## src/rtl/station_mux.sv

```systemverilog
// Four-station to one-channel multiplexer: one-entry buffer per station,
// round-robin grant into a two-state output stage with a delivered-word counter.
module station_mux (
  input  logic       clk,
  input  logic       reset_n,
  input  logic       Enable,
  input  logic [3:0] LibData,
  input  logic [3:0] FireData,
  input  logic [3:0] SchoolData,
  input  logic [3:0] RibData,
  input  logic       LibValid,
  input  logic       FireValid,
  input  logic       SchoolValid,
  input  logic       RibValid,
  output logic       LibReady,
  output logic       FireReady,
  output logic       SchoolReady,
  output logic       RibReady,
  output logic [3:0] DataOut,
  output logic [1:0] Sel,
  output logic       Valid,
  input  logic       Ready,
  output logic [7:0] Count
);

  localparam logic [0:0] IDLE = 1'b0;
  localparam logic [0:0] HOLD = 1'b1;

  logic [0:0] state;
  logic [3:0] full;
  logic [3:0] buf_data [4];
  logic [3:0] st_data  [4];
  logic [3:0] st_valid;
  logic [3:0] st_ready;
  logic [1:0] rr_ptr;
  logic [1:0] win_idx;
  logic [1:0] cand;
  logic       win_found;
  logic       grant;
  logic       accept;

  always_comb begin
    st_data[0] = LibData;
    st_data[1] = FireData;
    st_data[2] = SchoolData;
    st_data[3] = RibData;
  end

  assign st_valid = {RibValid, SchoolValid, FireValid, LibValid};
  // Ready looks only at the current full flag, so a draining buffer is never refilled in the same cycle.
  assign st_ready = {4{Enable}} & ~full;

  assign LibReady    = st_ready[0];
  assign FireReady   = st_ready[1];
  assign SchoolReady = st_ready[2];
  assign RibReady    = st_ready[3];

  assign Valid  = (state == HOLD);
  assign accept = Valid & Ready;
  assign grant  = Enable & win_found & ((state == IDLE) | Ready);

  // Search starts one past the last winner and wraps 3 -> 0.
  always_comb begin
    win_idx   = '0;
    win_found = 1'b0;
    cand      = '0;
    for (int unsigned k = 0; k < 4; k++) begin
      cand = rr_ptr + 2'(k + 1);
      if (!win_found && full[cand]) begin
        win_idx   = cand;
        win_found = 1'b1;
      end
    end
  end

  always_ff @(posedge clk) begin
    for (int unsigned i = 0; i < 4; i++) begin
      if (st_valid[i] && st_ready[i]) buf_data[i] <= st_data[i];
    end
  end

  always_ff @(posedge clk or negedge reset_n) begin
    if (!reset_n) begin
      full <= '0;
    end else begin
      for (int unsigned i = 0; i < 4; i++) begin
        if (st_valid[i] && st_ready[i])
          full[i] <= 1'b1;
        else if (grant && (win_idx == 2'(i)))
          full[i] <= 1'b0;
      end
    end
  end

  always_ff @(posedge clk or negedge reset_n) begin
    if (!reset_n) begin
      state   <= IDLE;
      DataOut <= '0;
      Sel     <= '0;
      rr_ptr  <= 2'd3;
    end else if (grant) begin
      state   <= HOLD;
      DataOut <= buf_data[win_idx];
      Sel     <= win_idx;
      rr_ptr  <= win_idx;
    end else if ((state == HOLD) && Ready) begin
      state   <= IDLE;
    end
  end

  always_ff @(posedge clk or negedge reset_n) begin
    if (!reset_n)
      Count <= '0;
    else if (accept)
      Count <= Count + 8'd1;
  end

endmodule

```

## config.mk

```make
export PLATFORM = ihp-sg13g2
export DESIGN_NAME = station_mux
export DESIGN_NICKNAME = d
export VERILOG_FILES = /design/src/rtl/station_mux.sv
export SDC_FILE = /design/constraint.sdc
export NUM_CORES = 1
export LEC_CHECK = 0
export BUFFER_PORTS_ARGS = -buffer_cell sg13g2_buf_4
export CAP_MARGIN = 10
export CORE_UTILIZATION = 53
export DETAILED_ROUTE_END_ITERATION = 10
export GPL_ROUTABILITY_DRIVEN = 0
export MAX_ROUTING_LAYER = Metal4
export PLACE_DENSITY = 0.81
export SYNTH_ARGS = -nofsm -noshare
export SYNTH_HDL_FRONTEND = slang
export SYNTH_SLANG_ARGS = --single-unit
```

## constraint.sdc

```tcl
create_clock -name clk -period 1.53 [get_ports clk]
set_input_delay 0.306 -clock clk [delete_from_list [all_inputs] [get_ports clk]]
set_output_delay 0.306 -clock clk [all_outputs]
set_load 0.005 [all_outputs]
```

Word-level counts from Yosys, hierarchy flattened
Memories as Yosys holds them, arrays and structs flattened. A register that Yosys moved wholly into a read port is not among the register bits.
Index checks and enable logic that the tools add are counted.

cells by class
  add/sub/neg operators = 4
  $lt $le $gt $ge = 4
  mux-type cells = 34
  reduce and logical (&&, ||, !) cells = 22
  bitwise operators = 7
  equal/unequal tests = 3

operators with widths
  kind                   number
  $mux W1                26
  $logic_and A1 B1 Y1    12
  $lt A2 B3 Y1 const B   4
  $reduce_bool A2 Y1     5
  $add A8 B1 Y8 const B  1
  $bmux W1 S2            4
  $mux W2                4
  $add A2 B2 Y2 const B  2
  $and A4 B4 Y4          1
  $eq A2 B2 Y1 const B   2
  $logic_not A1 Y1       4
  $not A4 Y4             1
  $and A1 B1 Y1          3
  $add A2 B1 Y2 const B  1
  $eq A2 B1 Y1 const B   1
  $logic_not A2 Y1       1
  $not A1 Y1             1
  $or A1 B1 Y1           1

word-level totals
  memories kept = 1
  word-level logic and storage cells = 83
  bits in writable memories = 16
  output and inout bits = 19
  bits of input ports = 24
  flip-flop bits (word level) = 17

memory list
  name      depth  bits a word  read ports  clocked after memory_dff  wr ports  line  source
  buf_data  4      4            1           1                         4         31    logic [3:0] buf_data [4];

Logic depth before layout (Yosys ltp)
Gate-level depths: netlist of run 1.

  depth in word-level cells = 18
  mapped depth = 7

Worst setup path after synthesis of run 1
No wires, ideal clock.

  path kind = reg-to-reg
  from = register full[1]
  to = register DataOut[2], read port of buf_data
  path slack = 0.427 ns
  path buffers = 1
  data arrival time = 0.982 ns
  setup time = 0.120 ns
  period minus slack after synthesis = 1.103 ns
  stages on the path, launching flop included = 8
  path through = dfrbpq_1 > nor2b_2 > a21oi_1 > o21ai_1 > buf_8 > mux2_1 > a22oi_1 > nand2_1

between the ends
  longest elaborated chain between the ends = 14

ends and longest elaborated chain
  item                             line  source
  start, declared                  30    logic [3:0] full;
  start signal, assigned           84    full <= '0;
  start signal, assigned by index  88    full[i] <= 1'b1;
  start signal, assigned by index  90    full[i] <= 1'b0;
  $bmux W1 S2                      69    if (!win_found && full[cand]) begin
  $mux W1 (implied by the code)    69
  $mux W1                          69
  $logic_not A1 Y1                 69
  $logic_and A1 B1 Y1              69
  $mux W1                          69
  $logic_not A1 Y1                 69
  $logic_and A1 B1 Y1              69
  $mux W1                          69
  $logic_not A1 Y1                 69
  $logic_and A1 B1 Y1              69
  $mux W1                          69
  $and A1 B1 Y1 (2 in series)      60    assign grant = Enable & win_found & ((state == IDLE) | Ready);
  end, declared                    19    output logic [3:0] DataOut,

Several ways; a longest one is shown, not always the timed one. The select of a mux whose other input is x is not followed.
A chain may end at the register's enable or synchronous reset.

Worst setup path in the final report of run 1
  from = register full[1]
  to = register DataOut[0], read port of buf_data

Same word-level chain as after synthesis.

==> impl_metrics.tcl, run 1 <==
set metrics [dict create \
    regArea_sq_um 1813 \
    p_sw_share_pct 23.41 \
    cts.reportedPaths.clkPinSlew_ns 0.04 \
    max_freq_ghz 0.7952 \
    synth_flop_cell "dfrbpq_1" \
    endpoint_kind "flip-flop" \
    r2r_setup_slack_ns 0.27 \
    worstMarginPinSlew_ns 0.2203 \
    multi_input_area_sq_um 1152 \
    diodes 0 \
    tapCellCount 0 \
    r2r-end "DataOut[0]" \
    num-fill-cells 254 \
    drc_errors 0 \
    postCtsHoldBufs 0 \
    postLayoutCellArea_sq_um 3910 \
    dp_hpwl_mm 4.244 \
    irDropWorstVdd_uv 7606 \
    ioPinCount 43 \
    die_h_um 110.7 \
    clockBufferDepth 2 \
    drv_fanout 0 \
    dr.pass1.iters 4 \
    start_util_pct 56.19 \
    clockRootBuffer "buf_4" \
    total_power_mw 3.638 \
    cellLeakagePower_nw 120.1 \
    clkLatencyLatePin_ns 0.22 \
    required_ns 1.63 \
    grt_pass1_vias 1347 \
    ys_types 29 \
    final.setup.tns_ns 0 \
    finalSetupViolCount 0 \
    power_density_nw_per_um2 930.5 \
    io_buffers 42 \
    rows 19 \
    die-area_sq_um 12260 \
    fin_cells 215 \
    wl_per_cell_um 24.13 \
    viasPerCell 5.600 \
    status "finished clean" \
    clockPowerShare_pct 11.8 \
    cts_buffers 9 \
    htreeDepth 3 \
    p_seq_share_pct 58.3 \
    dp_cells 203 \
    reg2reg_from "full[1]" \
    power_switching_mw 0.8517 \
    cts_post_setup_buffers_inserted 0 \
    syn_avg_cell_area_sq_um 21.42 \
    period_share_pct 82.19 \
    ff2ff_path_depth 7 \
    fin_crit_ns 1.257 \
    cts_tree "done" \
    synth-seq-cells 37 \
    rsz0062_at_grt "false" \
    maxSlewViolCount 0 \
    skew_ns 0.004984 \
    hold_violations 0 \
    cts-resized-gates 0 \
    syn_area_sq_um 3041 \
    ant_nets 0 \
    place_area_sq_um 3763 \
    layout.nets 238 \
    grt_max_degree 9 \
    power.internal_mw 2.786 \
    cp.arrival_ns 1.36 \
    route.vias.total 1204 \
    yosysSeqAreaShare_pct 59.61 \
    die_x_um 110.7 \
    hold_path_class "in2async" \
    grt_pass1_wl_mm 8.589 \
    criticalPathCategory "reg2reg" \
    combPwrFrac_pct 29.9 \
    grt_use_total_pct 9.033 \
    drive_gt1_share_pct 25.12 \
    maxCapViolations 0 \
    path_max_fanout 8 \
    drt_iter0_markers 106 \
    cts_num_sinks 37 \
    slew_headroom_pct 91.21 \
    crit_path_start_kind "flip-flop" \
    synthToLayoutAreaGrowth_pct 28.58 \
    antenna_found_initial 0 \
    syn_inst 142 \
    wirelength_mm 5.188 \
    ys_warn_count 1 \
    core_sq_um 5412 \
    overflow 0 \
]
==> metrics by stage <==
| stage | setup WS, ns | utilization [%] | hold WS [ns] |
|---|---|---|---|
| floorplan | 0.4274 | - | 0.2681 |
| global placement | 0.3797 | 69.53 | 0.2770 |
| detailed placement | 0.3112 | 69.53 | 0.2766 |
| CTS | 0.2860 | 72.24 | 0.2619 |
| global route | 0.1870 | 72.24 | 0.2515 |
| finish | 0.2725 | 72.24 | 0.2735 |
==> worst max path at each step <==
stage | startpoint | endpoint | slack, ns | cells after the start
CTS | full[1] | DataOut[0] | 0.29 | 7
finish | full[1] | DataOut[0] | 0.27 | 7
global placement | Enable | DataOut[0] | 0.38 | 6
detailed placement | full[1] | DataOut[0] | 0.31 | 7
floorplan | full[1] | DataOut[2] | 0.43 | 7
global route | full[1] | DataOut[0] | 0.19 | 7
==> critical path, cell delays in order, from the launching register on <==
cell and delay (ns):
dfrbpq_1 0.24, nor2b_2 0.14, a21oi_1 0.05, o21ai_1 0.11
buf_1 0.21, mux2_2 0.23, a22oi_1 0.09, nand2_1 0.07
==> power groups by stage <==
stage               Clock (mW)  Sequential, mW  Combinational [mW]
floorplan                    0            2.07               0.748
global placement             0            2.13                1.05
detailed placement           0            2.14                1.09
CTS                      0.448            2.13                1.10
global route             0.488            2.17                1.20
finish                   0.430            2.12                1.09
==> flip-flops by register name (all words and copies together) (netlist names) <==
signal / flops
DataOut: 4
Sel: 2
Count: 8
rr_ptr: 2
full: 4
buf_data: 16
Valid: 1
==> cell usage after synthesis (3+ instances only) <==
cell type | n | share of area, %
dfrbpq_1 | 37 | 60
xnor2_1 | 6 | 2.9
a21oi_1 | 3 | 0.90
o21ai_1 | 6 | 1.8
or2_1 | 5 | 1.5
mux2_1 | 22 | 13
nand2b_1 | 5 | 1.5
nor2b_1 | 7 | 2.1
a22oi_1 | 4 | 1.4
nor2_1 | 3 | 0.72
inv_1 | 4 | 0.72
nand2_1 | 17 | 4.1
==> kinds of logic (layout without fill, tap and decap cells) <==
logic type      Yosys count  after routing  synth area share (%)
buf+inv                   7             65                 2.267
other cells               1             16                0.2387
mux                      24             24                 14.44
simple gates             49             49                 14.20
xor+xnor                  8              8                 3.819
flops                    37             37                 59.61
compound gates           16             16                 5.425
==> layer usage <==
metal	GRT usage (%)	wire length [um]	up-vias
Metal5	-	0	-
Metal4	0	85	0
Metal3	10.12	2270	16
Metal2	16.61	2832	536
Metal1	-	-	652
==> placed cells by master, fill, tap and decap left out, drive strengths merged, types with 3 or more instances in the layout <==
cell type	count
a21oi	3
nor2b	8
mux2	24
a22oi	4
nand2b	5
buf	58
inv	7
or2	5
o21ai	6
tiehi	16
dfrbpq	37
nand2	17
xnor2	6
nor2	3
==> area by class of cell <==
| class | count | share of cell area (%) |
|---|---|---|
| flip-flops and latches | 37 | 46.36 |
| multi-input cells | 97 | 29.47 |
| repair buffers | 49 | 16.89 |
| clock buffers | 9 | 3.341 |
| tie cells | 16 | 2.970 |
| inverters | 4 | 0.5568 |
| clock inverters | 3 | 0.4176 |
Power figures use the tool's default switching activity.
==> run 2: changes to the inputs <==
Clock period 1.53 ns to 1.3 ns, I/O delays scaled along.
==> run 2 against run 1 <==
Against the previous run: sequential cell count unchanged; sequential power grew 18%; core utilization grew 0.20 points; critical path depth is the same; cell count up 0.47%; sequential share of layout area decreased by 0.13 points; clock-buffer cell count unchanged; final area grew 0.28%; clock power increased by 19%; first-iteration DRC count increased by 61%; total power rose by 19%; highest routed layer unchanged.
==> impl_metrics.tcl, run 2 (same netlist as run 1, synthesis figures left out) <==
set metrics [dict create \
    start_util_pct 56.19 \
    power_density_nw_per_um2 1101 \
    power.internal_mw 3.301 \
    wl_metal3_mm 2.250 \
    postCtsHoldBufs 0 \
    top_usage_layer "Metal2" \
    io_buffers 42 \
    slew_headroom_pct 90.99 \
    irDropWorstVdd_uv 9138 \
    crit_path_start_kind "flip-flop" \
    htreeDepth 3 \
    top_regs "buf_data x16, Count x8" \
    grt_max_degree 9 \
    dp_hpwl_mm 4.368 \
    largest_register_ffs 16 \
    place_ws_ns 0.05293 \
    hold_violations 0 \
    grt_util_metal2_pct 18.85 \
    clockPowerShare_pct 11.9 \
    metal4WireLength_um 161 \
    drive_gt1_share_pct 25.93 \
    worstMarginPinSlew_ns 0.2259 \
    combPwrFrac_pct 30.0 \
    use_metal4_pct 0 \
    power_switching_mw 1.017 \
    num-fill-cells 242 \
    maxCapViolations 0 \
    die_h_um 110.7 \
    p_seq_share_pct 58.1 \
    maxSlewViolCount 0 \
    viasPerCell 5.843 \
    path_max_fanout 7 \
    wl_per_cell_um 25.34 \
    criticalPathCategory "reg2reg" \
    layout_commonest_cell "buf_4" \
    layout.nets 239 \
    clockRootBuffer "buf_4" \
    die_x_um 110.7 \
    grt_pass1_wl_mm 8.726 \
    clkLatencyLatePin_ns 0.22 \
    route.vias.total 1262 \
    fin_crit_ns 1.218 \
    cellLeakagePower_nw 123.5 \
    wl_metal2_mm 3.061 \
    tapCellCount 0 \
    drc_errors 0 \
    required_ns 1.41 \
    drv_fanout 0 \
    period_share_pct 93.72 \
    diodes 0 \
    cts.reportedPaths.clkPinSlew_ns 0.04 \
    overflow 0 \
    wirelength_mm 5.473 \
    dr.pass1.iters 4 \
    grt_util_metal3_pct 8.920 \
    p_sw_share_pct 23.55 \
    clockBufferDepth 2 \
    hold_path_class "in2reg" \
    cts_num_sinks 37 \
    ant_nets 0 \
    post-route-worst-setup-slack_ns 0.08160 \
    status "finished clean" \
    endpoint_kind "flip-flop" \
    total_power_mw 4.318 \
    core_sq_um 5412 \
    finalSetupViolCount 0 \
    grt_pass1_vias 1292 \
    mostFrequentLayoutCells "buf_4 (51), dfrbpq_1 (37), mux2_1 (22), nand2_1 (17), tiehi (16)" \
    hold_slack_ns 0.2254 \
    rows 19 \
    cp.arrival_ns 1.32 \
    skew_ns 0.004307 \
    die-area_sq_um 12260 \
    synthToLayoutAreaGrowth_pct 28.94 \
    grt_use_total_pct 9.221 \
    cts_buffers 9 \
    final_util_pct 72.44 \
    regMostFlops "buf_data" \
    drt_iter0_markers 171 \
    max_freq_ghz 0.8208 \
    antenna_found_initial 0 \
    cts_tree "done" \
    r2r_setup_slack_ns 0.08 \
    ioPinCount 43 \
]
run 2: worst max-delay path: stages, from the launching register on:
cell	delay (ns)
dfrbpq_1	0.23
nor2b_2	0.14
a21oi_1	0.06
o21ai_1	0.17
buf_2	0.16
mux2_2	0.19
a22oi_1	0.09
nand2_1	0.06
run 2: worst paths after layout:
check,startpoint,endpoint,depth (start not counted)
max in group asynchronous,reset_n,full[2],2
worst max register to register,full[1],DataOut[0],7
worst min-delay path,FireData[1],buf_data[1][1],2
min in group asynchronous,reset_n,Count[3],1
worst min register to register,Count[3],Count[3],1
worst max-delay path,full[1],DataOut[0],7
run 2: layer usage:
metal	up-vias	share of wire, %
Metal1	652	-
Metal2	574	56
Metal5	-	0
Metal3	36	41
Metal4	0	2.9
run 2: area by class of cell:
cell class / instances / area, sq um / area share, %
Clock buffer: 9 / 130.6 / 3.332
Clock inverter: 3 / 16.33 / 0.4165
Inverter: 4 / 21.77 / 0.5553
Multi-Input combinational cell: 97 / 1152 / 29.38
Sequential cell: 37 / 1813 / 46.23
Tie cell: 16 / 116.1 / 2.962
Timing Repair Buffer: 50 / 671.3 / 17.12
run 2: power by group through the flow:
stage	clock, mW	sequential, mW	combinational [mW]
2_1_floorplan	0	2.44	0.881
3_3_place_gp	0	2.50	1.23
3_5_place_dp	0	2.53	1.26
4_1_cts	0.528	2.52	1.27
5_1_grt	0.569	2.56	1.41
6_report	0.513	2.51	1.30
run 2: per-stage QoR:
step                std cells  area [sq um]   TNS, ns
finish                    216          3921         0
global route              216          3921  -0.01097
CTS                       215          3910         0
detailed placement        203          3763         0
global placement          203          3763         0
floorplan                 157          3150         0
run 2: what timing repair did:
item                       in CTS  in global routing
setup endpoints to repair       0                  5
setup buffers                   0                  1
gates resized for setup         0                  2
